--- src/rtl/uart_word_tx.sv ---
// uart_word_tx: buffers 32-bit words in a small FIFO and sends each as four 8N1 UART frames, MSB byte first.
module uart_word_tx #(
    parameter int CLKS_PER_BIT = 868,
    parameter int FIFO_DEPTH   = 4
) (
    input  logic                          clk,
    input  logic                          rst,
    input  logic                          in_valid,
    input  logic [31:0]                   in_data,
    output logic                          in_ready,
    output logic                          tx,
    output logic                          busy,
    output logic                          overflow,
    output logic [$clog2(FIFO_DEPTH):0]   fifo_count
);
    localparam int AW = $clog2(FIFO_DEPTH);
    localparam int TW = $clog2(CLKS_PER_BIT);
    localparam logic [AW:0]   FULL = (AW+1)'(FIFO_DEPTH);
    localparam logic [TW-1:0] LAST = TW'(CLKS_PER_BIT - 1);

    typedef enum logic [1:0] {IDLE, START, DATA, STOP} state_t;

    state_t        state, state_n;
    logic [31:0]   mem [FIFO_DEPTH];
    logic [AW-1:0] wr_ptr, rd_ptr;
    logic [31:0]   hold;
    logic [TW-1:0] timer, timer_n;
    logic [2:0]    bit_idx, bit_idx_n;
    logic [1:0]    byte_idx, byte_idx_n;
    logic          push, pop, tick, tx_n;
    logic [7:0]    cur_byte;

    assign in_ready = fifo_count != FULL;
    assign busy     = state != IDLE || fifo_count != '0;
    assign push     = in_valid && in_ready;
    assign pop      = state == IDLE && fifo_count != '0;
    assign tick     = timer == LAST;
    assign cur_byte = hold[31:24];

    always_comb begin
        state_n    = state;
        timer_n    = tick ? '0 : timer + 1'b1;
        bit_idx_n  = bit_idx;
        byte_idx_n = byte_idx;
        tx_n       = 1'b1;
        case (state)
            IDLE: begin
                timer_n = '0;
                if (pop) begin
                    state_n    = START;
                    byte_idx_n = '0;
                end
            end
            START: begin
                tx_n = 1'b0;
                if (tick) begin
                    state_n   = DATA;
                    bit_idx_n = '0;
                end
            end
            DATA: begin
                tx_n = cur_byte[bit_idx];
                if (tick) begin
                    bit_idx_n = bit_idx + 3'd1;
                    state_n   = bit_idx == 3'd7 ? STOP : DATA;
                end
            end
            STOP: begin
                if (tick) begin
                    state_n    = byte_idx != 2'd3 ? START : IDLE;
                    byte_idx_n = byte_idx + 2'd1;
                end
            end
            default: state_n = IDLE;
        endcase
    end

    always_ff @(posedge clk)
        if (push) mem[wr_ptr] <= in_data;

    always_ff @(posedge clk) begin
        if (rst) begin
            state      <= IDLE;
            timer      <= '0;
            bit_idx    <= '0;
            byte_idx   <= '0;
            tx         <= 1'b1;
            wr_ptr     <= '0;
            rd_ptr     <= '0;
            fifo_count <= '0;
            overflow   <= 1'b0;
            hold       <= '0;
        end else begin
            state      <= state_n;
            timer      <= timer_n;
            bit_idx    <= bit_idx_n;
            byte_idx   <= byte_idx_n;
            tx         <= tx_n;
            wr_ptr     <= wr_ptr + AW'(push);
            rd_ptr     <= rd_ptr + AW'(pop);
            fifo_count <= fifo_count + (AW+1)'(push) - (AW+1)'(pop);
            overflow   <= overflow | (in_valid & ~in_ready);
            // the next byte to send always sits in the top byte of hold
            if (pop)
                hold <= mem[rd_ptr];
            else if (state == STOP && tick)
                hold <= {hold[23:0], 8'h00};
        end
    end
endmodule

--- config.mk ---
export PLATFORM = ihp-sg13g2
export DESIGN_NAME = uart_word_tx
export DESIGN_NICKNAME = d
export VERILOG_FILES = /design/src/rtl/uart_word_tx.sv
export SDC_FILE = /design/constraint.sdc
export NUM_CORES = 1
export LEC_CHECK = 0
export ABC_AREA = 0
export BUFFER_PORTS_ARGS = -buffer_cell sg13g2_buf_1
export CORE_MARGIN = 20
export CORE_UTILIZATION = 55
export DETAILED_ROUTE_END_ITERATION = 10
export PLACE_DENSITY = 0.85
export RECOVER_POWER = 25
export SLEW_MARGIN = 20
export SYNTH_ARGS = -nofsm -noshare
export SYNTH_HDL_FRONTEND = slang
export SYNTH_SLANG_ARGS = --single-unit
--- constraint.sdc ---
create_clock -name clk -period 1.65 [get_ports clk]
set_input_delay 0.0825 -clock clk [delete_from_list [all_inputs] [get_ports clk]]
set_output_delay 0.0825 -clock clk [all_outputs]
set_load 0.005 [all_outputs]
--- ihp-sg13g2_excerpts/config.mk ---
# Some lines of ihp-sg13g2/config.mk
# A value set with ?= is a default, which the design's own settings replace.
export DONT_USE_CELLS += \
sg13g2_lgcp_1 \
sg13g2_sighold \
sg13g2_slgcp_1 \
sg13g2_dfrbp_2
export IO_PLACER_V ?= Metal2
export IO_PLACER_H ?= Metal3
export CORE_MARGIN ?= 17.5
export PLACE_DENSITY ?= 0.65
export MIN_ROUTING_LAYER    ?= Metal2
export MAX_ROUTING_LAYER    ?= Metal5
--- ihp-sg13g2_excerpts/tech.lef ---
# Some lines of ihp-sg13g2/lef/sg13g2_tech.lef
LAYER Metal2
  TYPE ROUTING ;
  DIRECTION VERTICAL ;
  PITCH 0.48 ;
  WIDTH 0.20 ;
END Metal2
LAYER Metal3
  TYPE ROUTING ;
  DIRECTION HORIZONTAL ;
  PITCH 0.42 ;
  WIDTH 0.20 ;
END Metal3
LAYER Metal4
  TYPE ROUTING ;
  DIRECTION VERTICAL ;
  PITCH 0.48 ;
  WIDTH 0.20 ;
END Metal4
LAYER Metal5
  TYPE ROUTING ;
  DIRECTION HORIZONTAL ;
  PITCH 0.42 ;
  WIDTH 0.20 ;
END Metal5
# Some lines of ihp-sg13g2/lef/sg13g2_stdcell.lef
SITE CoreSite
  CLASS CORE ;
  SIZE 0.48 BY 3.78 ;
END CoreSite
--- ihp-sg13g2_excerpts/setRC.tcl ---
# Some lines of ihp-sg13g2/setRC.tcl
# Resistance in kohm and capacitance in pF, per um of wire. Final timing uses extracted values instead.
set_layer_rc -layer Metal2 -resistance 2.53519E-03 -capacitance 1.69121E-04
set_layer_rc -layer Metal3 -resistance 1.54329E-03 -capacitance 1.82832E-04
set_layer_rc -layer Metal4 -resistance 6.31424E-04 -capacitance 1.66454E-04
set_layer_rc -layer Metal5 -resistance 6.84051E-04 -capacitance 8.57431E-05
set_wire_rc -signal -resistance 2.07259E-03 -capacitance 1.73072E-04
set_wire_rc -clock -resistance 2.48603E-03 -capacitance 1.44812E-04
--- ihp-sg13g2_excerpts/cells.lib ---
/* An excerpt, not the whole library; the values are those that the flow read. Cells: for some kinds
   of gate, the type with the most instances after synthesis (run 1). Some cells of the worst setup
   path after synthesis (run 1) are included. Delay tables are given for some arcs of that path.
   Where several tables fit an arc's edges, the slowest sets its delay; tables that set no delay on
   this path are left out. The other tables are samples, cut to their first index points. Other
   cells, attributes and tables are omitted. */
/* ihp-sg13g2/lib/sg13g2_stdcell_typ_1p20V_25C.lib */
library (sg13g2_stdcell_typ_1p20V_25C) {
  delay_model : table_lookup;
  capacitive_load_unit (1,pf);
  leakage_power_unit : "1pW";
  time_unit : "1ns";
  voltage_unit : "1V";
  input_threshold_pct_fall : 50;
  input_threshold_pct_rise : 50;
  nom_temperature : 25;
  nom_voltage : 1.2;
  output_threshold_pct_fall : 50;
  output_threshold_pct_rise : 50;
  slew_lower_threshold_pct_fall : 20;
  slew_lower_threshold_pct_rise : 20;
  slew_upper_threshold_pct_fall : 80;
  slew_upper_threshold_pct_rise : 80;
  operating_conditions (sg13g2_stdcell_typ_1p20V_25C) {
    process : 1;
    temperature : 25;
    voltage : 1.2;
  }
  lu_table_template (TIMING_DELAY_7x7ds1) {
    variable_1 : input_net_transition;
    variable_2 : total_output_net_capacitance;
  }
  power_lut_template (passive_POWER_7x1ds1) {
    variable_1 : input_transition_time;
  }
  cell (sg13g2_a21o_1) {
    area : 12.7008;
    pin (X) {
      direction : "output";
      function : "((A1*A2)+B1)";
      timing () {
        related_pin : "A2";
        timing_sense : positive_unate;
        timing_type : combinational;
        when : "!B1";
        cell_fall (TIMING_DELAY_7x7ds1) {
          index_1 ("0.0186, 0.0966, 0.174, 0.3294, 0.6408, 1.263, 2.5074");
          index_2 ("0.001, 0.0234, 0.039, 0.0648, 0.108, 0.18, 0.3");
          values ( \
            "0.100553, 0.165033, 0.201213, 0.259171, 0.355489, 0.515701, 0.782203", \
            "0.131804, 0.196942, 0.23306, 0.291116, 0.387456, 0.548023, 0.814058", \
            "0.153553, 0.220067, 0.256482, 0.31468, 0.411171, 0.57123, 0.837844", \
            "0.18601, 0.25557, 0.292401, 0.350942, 0.447564, 0.607951, 0.87445", \
            "0.229472, 0.306266, 0.343796, 0.40263, 0.499519, 0.660145, 0.926723", \
            "0.282862, 0.371853, 0.412092, 0.472445, 0.56862, 0.728643, 0.996356", \
            "0.351107, 0.459021, 0.503041, 0.567354, 0.664991, 0.826321, 1.09324" \
          );
        }
      }
    }
    pin (A1) {
      direction : "input";
      capacitance : 0.00271758;
    }
    pin (A2) {
      direction : "input";
      capacitance : 0.00280734;
    }
    pin (B1) {
      direction : "input";
      capacitance : 0.00263163;
    }
  }
  cell (sg13g2_a221oi_1) {
    area : 14.5152;
    cell_leakage_power : 157.856;
    pin (Y) {
      direction : "output";
      function : "!((A1*A2)+(B1*B2)+C1)";
    }
    pin (A1) {
      direction : "input";
      capacitance : 0.00296655;
    }
    pin (A2) {
      direction : "input";
      capacitance : 0.00300247;
    }
    pin (B1) {
      direction : "input";
      capacitance : 0.00292453;
    }
    pin (B2) {
      direction : "input";
      capacitance : 0.00302059;
    }
    pin (C1) {
      direction : "input";
      capacitance : 0.0028559;
    }
  }
  cell (sg13g2_dfrbpq_1) {
    area : 48.9888;
    cell_leakage_power : 510.516;
    pin (Q) {
      direction : "output";
      function : "IQ";
      timing () {
        related_pin : "CLK";
        timing_sense : non_unate;
        timing_type : rising_edge;
        cell_rise (TIMING_DELAY_7x7ds1) {
          index_1 ("0.0186, 0.0966, 0.174, 0.3294, 0.6408, 1.263, 2.5074");
          index_2 ("0.001, 0.0234, 0.039, 0.0648, 0.108, 0.18, 0.3");
          values ( \
            "0.156312, 0.221556, 0.264872, 0.336742, 0.456284, 0.655461, 0.98727", \
            "0.193883, 0.259702, 0.303134, 0.374646, 0.494267, 0.693571, 1.02603", \
            "0.219552, 0.28525, 0.328671, 0.400172, 0.519756, 0.718981, 1.05283", \
            "0.258003, 0.323679, 0.367198, 0.438686, 0.558207, 0.75734, 1.0894", \
            "0.313349, 0.378983, 0.422406, 0.494019, 0.613563, 0.812697, 1.14462", \
            "0.389671, 0.455303, 0.498808, 0.570266, 0.689911, 0.889149, 1.22102", \
            "0.492522, 0.55849, 0.601935, 0.673454, 0.793027, 0.992345, 1.32417" \
          );
        }
      }
    }
    pin (CLK) {
      direction : "input";
      capacitance : 0.00276968;
      internal_power () {
        rise_power (passive_POWER_7x1ds1) {
          index_1 ("0.0186, 0.0966, 0.174");
          values ( \
            "0.0110468, 0.0106605, 0.0106869" \
          );
        }
      }
    }
    pin (D) {
      direction : "input";
      capacitance : 0.00141962;
    }
    pin (RESET_B) {
      direction : "input";
      capacitance : 0.00508666;
    }
    ff (IQ,IQN) {
      clear : "RESET_B'";
      clocked_on : "CLK";
      next_state : "D";
    }
  }
  cell (sg13g2_mux2_1) {
    area : 18.144;
    cell_leakage_power : 246.339;
    pin (X) {
      direction : "output";
      function : "(!S*A0)+(S*A1)";
    }
    pin (A0) {
      direction : "input";
      capacitance : 0.00278055;
    }
    pin (A1) {
      direction : "input";
      capacitance : 0.00288461;
    }
    pin (S) {
      direction : "input";
      capacitance : 0.00505031;
    }
  }
  cell (sg13g2_nor3_2) {
    area : 16.3296;
    pin (Y) {
      direction : "output";
      function : "!(A+B+C)";
      timing () {
        related_pin : "C";
        timing_sense : negative_unate;
        timing_type : combinational;
        cell_rise (TIMING_DELAY_7x7ds1) {
          index_1 ("0.0186, 0.0966, 0.174, 0.3294, 0.6408, 1.263, 2.5074");
          index_2 ("0.001, 0.0468, 0.078, 0.1296, 0.216, 0.36, 0.6");
          values ( \
            "0.0462979, 0.253526, 0.390759, 0.617562, 0.997037, 1.62928, 2.68308", \
            "0.0695274, 0.282839, 0.420789, 0.648393, 1.02916, 1.66096, 2.71514", \
            "0.0837911, 0.313448, 0.451341, 0.678827, 1.05892, 1.69223, 2.74592", \
            "0.103388, 0.372808, 0.514885, 0.74282, 1.1224, 1.75539, 2.80949", \
            "0.131708, 0.469908, 0.631673, 0.872589, 1.25616, 1.88833, 2.94145", \
            "0.171893, 0.606864, 0.806901, 1.08925, 1.50625, 2.1514, 3.20189", \
            "0.229713, 0.794729, 1.05377, 1.40776, 1.91268, 2.63493, 3.73142" \
          );
        }
      }
    }
    pin (A) {
      direction : "input";
      capacitance : 0.00575969;
    }
    pin (B) {
      direction : "input";
      capacitance : 0.0057518;
    }
    pin (C) {
      direction : "input";
      capacitance : 0.00557185;
    }
  }
  cell (sg13g2_nor4_1) {
    area : 10.8864;
    cell_leakage_power : 99.7618;
    pin (Y) {
      direction : "output";
      function : "!(A+B+C+D)";
    }
    pin (A) {
      direction : "input";
      capacitance : 0.00298675;
    }
    pin (B) {
      direction : "input";
      capacitance : 0.003003;
    }
    pin (C) {
      direction : "input";
      capacitance : 0.00297233;
    }
    pin (D) {
      direction : "input";
      capacitance : 0.00283259;
    }
  }
  cell (sg13g2_o21ai_1) {
    area : 9.072;
    cell_leakage_power : 126.64;
    pin (Y) {
      direction : "output";
      function : "!((A1+A2)*B1)";
    }
    pin (A1) {
      direction : "input";
      capacitance : 0.00337155;
    }
    pin (A2) {
      direction : "input";
      capacitance : 0.0033406;
    }
    pin (B1) {
      direction : "input";
      capacitance : 0.00320963;
    }
  }
}
# Use of the excerpt's cells after synthesis (run 1)
# cell count total_area_um2
set synth_cell_usage {}
lappend synth_cell_usage {dfrbpq_1 186 9111.9}
lappend synth_cell_usage {mux2_1 120 2177.3}
lappend synth_cell_usage {o21ai_1 42 381.0}
lappend synth_cell_usage {a221oi_1 27 391.9}
lappend synth_cell_usage {nor4_1 27 293.9}
lappend synth_cell_usage {a21o_1 14 177.8}
lappend synth_cell_usage {nor3_2 3 49.0}
lappend synth_cell_usage {{other types (33)} 264 3752.1}
lappend synth_cell_usage {total 683 16335.0}

# Slew, load and delay along the worst setup path after synthesis (run 1)
# No wires, ideal clock.
dict set report synth_path_start {
  kind {register to register}
  launch_clk_at_ns 0.0000
}
# cell arc edges input_slew_ns fanout output_load_pF arc_delay_ns out_arrival_ns
set synth_arcs {}
lappend synth_arcs {dfrbpq_1 {CLK -> Q} {rise -> rise} 0.0000 2 0.0137 0.1843 0.1843}
lappend synth_arcs {buf_8 {A -> X} {rise -> rise} 0.0659 6 0.0229 0.0875 0.2718}
lappend synth_arcs {nor2b_2 {A -> Y} {rise -> fall} 0.0271 5 0.0173 0.0432 0.3149}
lappend synth_arcs {a21o_1 {A2 -> X} {fall -> fall} 0.0454 1 0.0036 0.1186 0.4336}
lappend synth_arcs {buf_4 {A -> X} {fall -> fall} 0.0293 4 0.0168 0.0786 0.5121}
lappend synth_arcs {nor3_2 {C -> Y} {fall -> rise} 0.0282 5 0.0363 0.2095 0.7216}
lappend synth_arcs {buf_8 {A -> X} {rise -> rise} 0.2585 10 0.0510 0.1586 0.8803}
lappend synth_arcs {mux2_2 {S -> X} {rise -> fall} 0.0483 1 0.0014 0.1734 1.0536}
dict set report synth_path_end {
  t_arrival_ns 1.0536
  t_required_ns 1.5271
  setup_slack_ns 0.4734
}

==> results of run 1 <==
-- routing by layer --
layer | up-vias | track usage [%]
Metal1 | 3216 | -
Metal2 | 2817 | 21.65
Metal3 | 157 | 12.63
Metal4 | 0 | 0.4035
Metal5 | - | 0
-- what timing repair did --
| item | 4_1_cts | 5_1_grt |
|---|---|---|
| endpoints found under the hold margin | 130 | 0 |
| hold buffers | 33 | 0 |
| endpoints found under the setup margin | 0 | 4 |
| setup buffers | 0 | 2 |
| gates resized for setup | 0 | 1 |
-- sequential cells by signal (all words and copies together), names as in the netlist --
name	flops
bit_idx	3
byte_idx	2
fifo_count	3
hold	32
mem	128
overflow	1
rd_ptr	2
state	2
timer	10
tx	1
wr_ptr	2
-- critical path, stage by stage, from the launching register on --
cell	delay, ps
dfrbpq_1	230
nor2b_2	140
a21o_1	190
nor3_2	220
buf_1	210
buf_4	180
mux2_1	190
-- layout make-up --
class	count	area, um^2	share of cell area [%]
Sequential cell	186	9112	45.59
Multi-Input combinational cell	419	6320	31.62
Timing Repair Buffer	167	1611	8.062
Clock buffer	49	1504	7.526
Tie cell	186	1350	6.754
Inverter	10	56.25	0.2814
Clock inverter	6	32.66	0.1634
-- cell families after synthesis --
kind of cell | Yosys count
DFF | 186
muxes | 165
and+or+nand+nor | 143
AOI/OAI and AO/OA | 98
buffers and inverters | 77
xor gates and xnor gates | 13
other | 1
-- placed cells by master, fill, tap and decap left out, types with 3 or more instances in the layout --
cell,n
buf_2,8
nand3_1,13
buf_8,36
mux4_1,34
tiehi,186
nand4_1,4
buf_1,118
o21ai_1,42
xnor2_1,6
buf_4,5
mux2_2,11
buf_16,16
xor2_1,7
dfrbpq_1,186
or2_1,5
nor3_1,26
a221oi_1,27
and2_1,4
dlygate4sd3_1,33
inv_1,15
nor2_1,20
nand2b_1,3
nor4_1,27
or3_1,3
mux2_1,120
nor3_2,3
a21o_1,14
nand2_1,26
a21oi_1,13
-- power groups by stage --
stage | Combinational, mW | Clock (mW) | Sequential, mW
CTS | 2.07 | 4.34 | 8.10
detailed placement | 2.00 | 0 | 8.14
finish | 2.10 | 4.31 | 8.10
global route | 2.26 | 4.54 | 8.18
global placement | 1.95 | 0 | 8.11
floorplan | 1.68 | 0 | 7.95
-- per-stage QoR --
| stage | total power [mW] | cell area (um^2) | hold slack (ps) |
|---|---|---|---|
| 2_1_floorplan | 9.627 | 17680 | 200.9 |
| 3_3_place_gp | 10.06 | 17880 | 282.7 |
| 3_5_place_dp | 10.14 | 17910 | 290.6 |
| 4_1_cts | 14.51 | 19980 | 49.20 |
| 5_1_grt | 14.99 | 19990 | 24.34 |
| 6_report | 14.51 | 19990 | 64.10 |
-- worst min path at each step --
stage	to	slack (ps)
finish	timer[9]	60
global route	timer[9]	20
CTS	timer[8]	50
detailed placement	overflow	290
global placement	overflow	280
floorplan	overflow	200
==> summary.txt, run 1 <==
Pwr
  • Clk network pwr share: 29.7%
  • P per Cell Area: 725.9 mW/mm^2
  • VDD IR max: 0.008405 V
  • Logic pwr share: 14.5%
  • Internal power: 11.81 mW
  • P_leak: 692.8 nW
  • Share of power burned in registers: 55.8%
  • Sw power: 2.694 mW
  • Sw Ratio: 18.57%

Synth
  • Top cells by count, synth: dfrbpq_1, mux2_1, o21ai_1
  • Register area share after synthesis: 55.78%
  • Syn Std Cell Area: 0.01634 mm^2
  • XOR/XNOR Fraction of Synth Area: 1.155%
  • Share of the synthesized area in the top cell type: 55.78%
  • Top cells by area, synth: dfrbpq_1, mux2_1, mux4_1
  • Yosys cell types: 40
  • Cells after Synth: 683
  • Simple-gate share of the synthesized area: 8.275%
  • Post-synthesis compound-gate area fraction: 6.698%
  • Most frequent cell after synthesis: dfrbpq_1
  • Synth warnings: 1
  • Mux cell area share after synthesis: 22.60%
  • Synthesized flop and latch total: 186
  • Largest family of logic cells by synthesized area: multiplexers
  • Yosys top cell by area: dfrbpq_1
  • Mean area per synthesized cell: 23.92 um^2
  • Main flop type after synthesis: dfrbpq_1

CTS
  • CTS tree: built
  • CTS Buffer Depth: 3
  • Inserted Clock Buffers: 49
  • CTS root buf: buf_8
  • H-Tree Depth: 5
  • CTS clk-pin slew, worst paths: 30 ps
  • Clk Latency, worst-skew pair: 390 ps
  • Clock Sinks: 186

Run
  • # Max-Cap Violations: 0

STA
  • Slew @ Worst Pin: 346.0 ps
  • Setup_tns: 0 ps
  • Tmin final: 1482 ps
  • Final WS setup: 168.2 ps
  • Max Slew Vio Count: 0
  • Setup-failing EPs final: 0
  • Fin crit share: 89.80%
  • Clock Skews: 21.13 ps
  • Fmax achieved: 674.9 MHz
  • Final hold vios: 0
  • RSZ-0062 raised after global routing: false
  • Max-fanout violation count: 1
  • Relative slew slack: 86.20%

Route
  • First-pass DRT Iterations: 4
  • Drt drc: 0
  • Metal3 wire len: 11.82 mm
  • ANT nets after route: 0
  • Metal4 wire length: 925 um
  • Post-Route WL: 27.92 mm
  • Detailed Route Iter0 Violations: 341
  • DR vias/cell: 6.051
  • Avg WL per Cell: 27.29 um
  • Vias: 6190
  • Top layer reached by signal wires: Metal4
  • DRT Metal2 WL: 15.17 mm

Die
  • Die H: 212.3 um
  • DIE AREA: 0.04509 mm^2
  • CORE AREA: 0.02858 mm^2
  • Die W: 212.3 um
  • Number of cell rows: 44
  • Initial Util: 57.15%
  • # IOs: 42
  • Tap Count: 0

Global routing
  • Vias in the first global route: 6574
  • First-pass GRT wire length: 44.00 mm
  • Largest net degree at the start of global routing: 17
  • Initial antenna violation count: 0
  • Total GRT Usage: 8.404%
  • Total grt overflow: 0

Placed design
  • Port Buffers: 41
  • Final HPWL DP: 19.35 mm
  • GP Congestion: 0.4856
  • Place WS: 194.2 ps
  • Cell total after placement: 933

Layout
  • Non-Filler Instances: 1023
  • # fillers: 1167
  • Area Growth Syn to Fin: 22.35%
  • Ant diodes: 0
  • Final Util: 69.93%
  • Total Nets Final: 1054
  • Ratio of cells with drive above 1 in the final layout: 8.309%

Worst hold path
  • Hold path depth: 3
  • Hold_sp: rst
  • Worst Hold Class: in2reg

Critical path
  • Setup crit end: mem[0][4]
  • Startpoint types: flop
  • R2R Path Start: fifo_count[2]
  • WP data required: 1910 ps
  • Critical Path AT: 1740 ps
  • Crit path max fanout: 8
  • R2r setup slk: 170 ps
  • Worst setup EP type: flop
  • CP startpoint: fifo_count[2]
  • R2R Path End: mem[0][4]
  • CP Class: reg2reg
  • Worst Reg-to-Reg Cells: 6

Run status
  • Failing checks: max-fanout violations
  • Status: finished, violations left
Power figures use the tool's default switching activity.
==> run 2, diff against run 1 <==
CORE_UTILIZATION = 60   (was 55)
PLACE_DENSITY = 0.91   (was 0.85)
==> run 2 against run 1 <==
- clock power grew 0.9%
- via count grew 6.0%
- combinational power is essentially flat
- cell count shrank 0.20%
- the flow still finishes with violations (max-fanout violations)
- flip-flop and latch count is the same
- register-to-register slack lost 20 ps
- largest power group unchanged
- wire length grew 12%
- non-clock buffer count shrank 2
- clock skew shrank 10 ps
- maximum frequency shrank 1.3%
==> summary.txt, run 2 (synthesized netlist as in run 1, its figures left out) <==
Pwr
  • Clk network pwr share: 29.7% (about the same)
  • Share of power burned in registers: 55.8% (about the same)
  • Logic pwr share: 14.5% (about the same)
  • P per Cell Area: 732.9 mW/mm^2 (+0.96%)
  • P_leak: 554.8 nW (-20%)
  • VDD IR max: 0.01162 V (+38%)
  • Sw Ratio: 19.42% (+0.86 points)
  • Internal power: 11.79 mW (-0.18%)
  • Sw power: 2.843 mW (+5.5%)

Layout
  • Commonest cells after routing, fill and taps aside: dfrbpq_1, tiehi, mux2_1
  • Ant diodes: 0 (unchanged)
  • Top flop regs: mem x128, hold x32, timer x10
  • Register name with the most flops: mem
  • Max FFs per register: 128 (unchanged)
  • Final Util: 76.41% (+6.5 points)
  • Total Nets Final: 1052 (-0.19%)
  • Ratio of cells with drive above 1 in the final layout: 8.129% (-0.18 points)
  • Area Growth Syn to Fin: 22.26% (about the same)

Route
  • Metal4 wire length: 2.353 mm (+150%)
  • Detailed Route Iter0 Violations: 556 (+63%)
  • Metal3 wire len: 12.13 mm (+2.6%)
  • Top layer reached by signal wires: Metal5
  • Drt drc: 0 (unchanged)
  • DR vias/cell: 6.428 (+6.2%)
  • Post-Route WL: 31.18 mm (+12%)
  • ANT nets after route: 0 (unchanged)
  • DRT Metal2 WL: 16.64 mm (+9.7%)
  • Avg WL per Cell: 30.53 um (+12%)
  • First-pass DRT Iterations: 5 (+1)
  • Vias: 6563 (+6.0%)

Global routing
  • Vias in the first global route: 6739 (+2.5%)
  • Initial antenna violation count: 0 (unchanged)
  • Total GRT Usage: 10.01% (+1.6 points)
  • First-pass GRT wire length: 48.34 mm (+9.9%)
  • Total grt overflow: 0 (unchanged)
  • Largest net degree at the start of global routing: 17 (unchanged)

Critical path
  • Buffers and inverters on the worst path: 1 (-1)
  • WP data required: 1900 ps (about the same)
  • CP Cell Sequence: nor2b_1, a21o_1, nor3_2, buf_1, mux2_1
  • Slowest CP cell: buf_1
  • Critical Path AT: 1750 ps (about the same)
  • CP Class: reg2reg
  • R2r setup slk: 150 ps (-20 ps)
  • Crit path max fanout: 8 (unchanged)
  • Worst setup EP type: flop
  • Startpoint types: flop
  • Largest stage delay on the critical path: 290 ps (+60 ps)
  • Cell family with most CP delay: simple AND/OR/NAND/NOR gates

Die
  • DIE AREA: 0.04203 mm^2 (-6.8%)
  • Initial Util: 62.49% (+5.3 points)
  • CORE AREA: 0.02614 mm^2 (-8.5%)
  • Number of cell rows: 42 (-4.5%)
  • Die H: 205 um (-3.5%)
  • Die W: 205 um (-3.5%)
  • # IOs: 42 (unchanged)
  • Tap Count: 0 (unchanged)

STA
  • Clock Skews: 10.96 ps (-10.17 ps)
  • Setup_tns: 0 ps (unchanged)
  • Fin crit share: 90.96% (+1.2 points)
  • Max-fanout violation count: 1 (unchanged)
  • Tmin final: 1501 ps (+19.07 ps)
  • Final hold vios: 0 (unchanged)
  • RSZ-0062 raised after global routing: false
  • Slew @ Worst Pin: 428.2 ps (+82.15 ps)
  • Relative slew slack: 82.92% (-3.3 points)
  • Setup-failing EPs final: 0 (unchanged)
  • Max Slew Vio Count: 0 (unchanged)
  • Fmax achieved: 666.3 MHz (-1.3%)

CTS
  • H-Tree Depth: 5 (unchanged)
  • Clock Sinks: 186 (unchanged)
  • Inserted Clock Buffers: 49 (unchanged)
  • Post-cts repair resize count: 0 (unchanged)
  • CTS Buffer Depth: 3 (unchanged)
  • CTS tree: built
  • CTS root buf: buf_8
  • CTS clk-pin slew, worst paths: 30 ps (about the same)
  • Clk Latency, worst-skew pair: 380 ps (about the same)

Placed design
  • Port Buffers: 41 (unchanged)
  • GP Congestion: 0.4812 (-0.91%)
  • Final HPWL DP: 19.46 mm (+0.55%)

Run status
  • Status: finished, violations left
  • Failing checks: max-fanout violations

Worst hold path
  • Worst Hold Class: reg2reg

Run
  • # Max-Cap Violations: 0 (unchanged)
-- run 2: cell count changes in the layout (fill, tap and decap cells not counted) --
cell / previous run / this run
buf_8: 36 / 37
dlygate4sd3_1: 33 / 34
nor2b_2: 1 / 0
nor2b_1: 1 / 2
nor2_1: 20 / 19
nand2_1: 26 / 25
buf_4: 5 / 1
nand2_2: 0 / 1
nor2_2: 1 / 2
-- run 2: repair_timing --
action,in CTS,in global routing
setup buffers,0,5
hold buffers,34,0
hold endpoints to repair,132,0
setup endpoints to repair,0,26
-- run 2: power groups by stage --
stage | registers (mW) | clock network (mW) | logic [mW]
after floorplan | 7.95 | 0 | 1.68
after global placement | 8.13 | 0 | 1.90
after detailed placement | 8.17 | 0 | 1.96
after CTS | 8.14 | 4.32 | 2.07
after global routing | 8.24 | 4.55 | 2.26
final | 8.17 | 4.35 | 2.12
-- run 2: final timing paths --
kind	from	end	depth (start not counted)
setup reg to reg	fifo_count[0]	mem[1][21]	5
hold / removal	overflow	overflow	2
hold reg to reg	overflow	overflow	2
setup / recovery	fifo_count[0]	mem[1][21]	5
-- run 2: area by class of cell --
cell class                 count  area (um^2)
sequential                   186         9112
timing repair buffer         165         1593
multi-input combinational    419         6323
fill                         905         6167
tie                          186         1350
clock buffer                  49         1504
clock inverter                 6        32.66
inverter                      10        56.25
-- run 2: layer usage --
layer / up-vias / global-route usage (%)
Metal1: 3208 / -
Metal4: 9 / 1.180
Metal3: 306 / 13.98
Metal2: 3040 / 26.43
Metal5: - / 0
-- run 2: per-stage QoR --
| stage | cell area, um^2 | instances | hold WS [ps] | setup slack [ps] | power (mW) |
|---|---|---|---|---|---|
| 6_report | 19970 | 1021 | 289.3 | 149.2 | 14.64 |
| 5_1_grt | 19970 | 1021 | 299.4 | 51.09 | 15.06 |
| 4_1_cts | 19940 | 1016 | 291.6 | 29.43 | 14.53 |
| 3_5_place_dp | 17850 | 927 | 285.2 | 89.81 | 10.14 |
| 3_3_place_gp | 17850 | 927 | 281.3 | 139.2 | 10.03 |
| 2_1_floorplan | 17680 | 868 | 200.9 | 473.4 | 9.627 |
-- run 2: worst reg2reg max path, stage delays in order (launching register included) --
cell	delay [ps]
dfrbpq_1	240
nor2b_1	130
a21o_1	190
nor3_2	270
buf_1	300
mux2_1	250
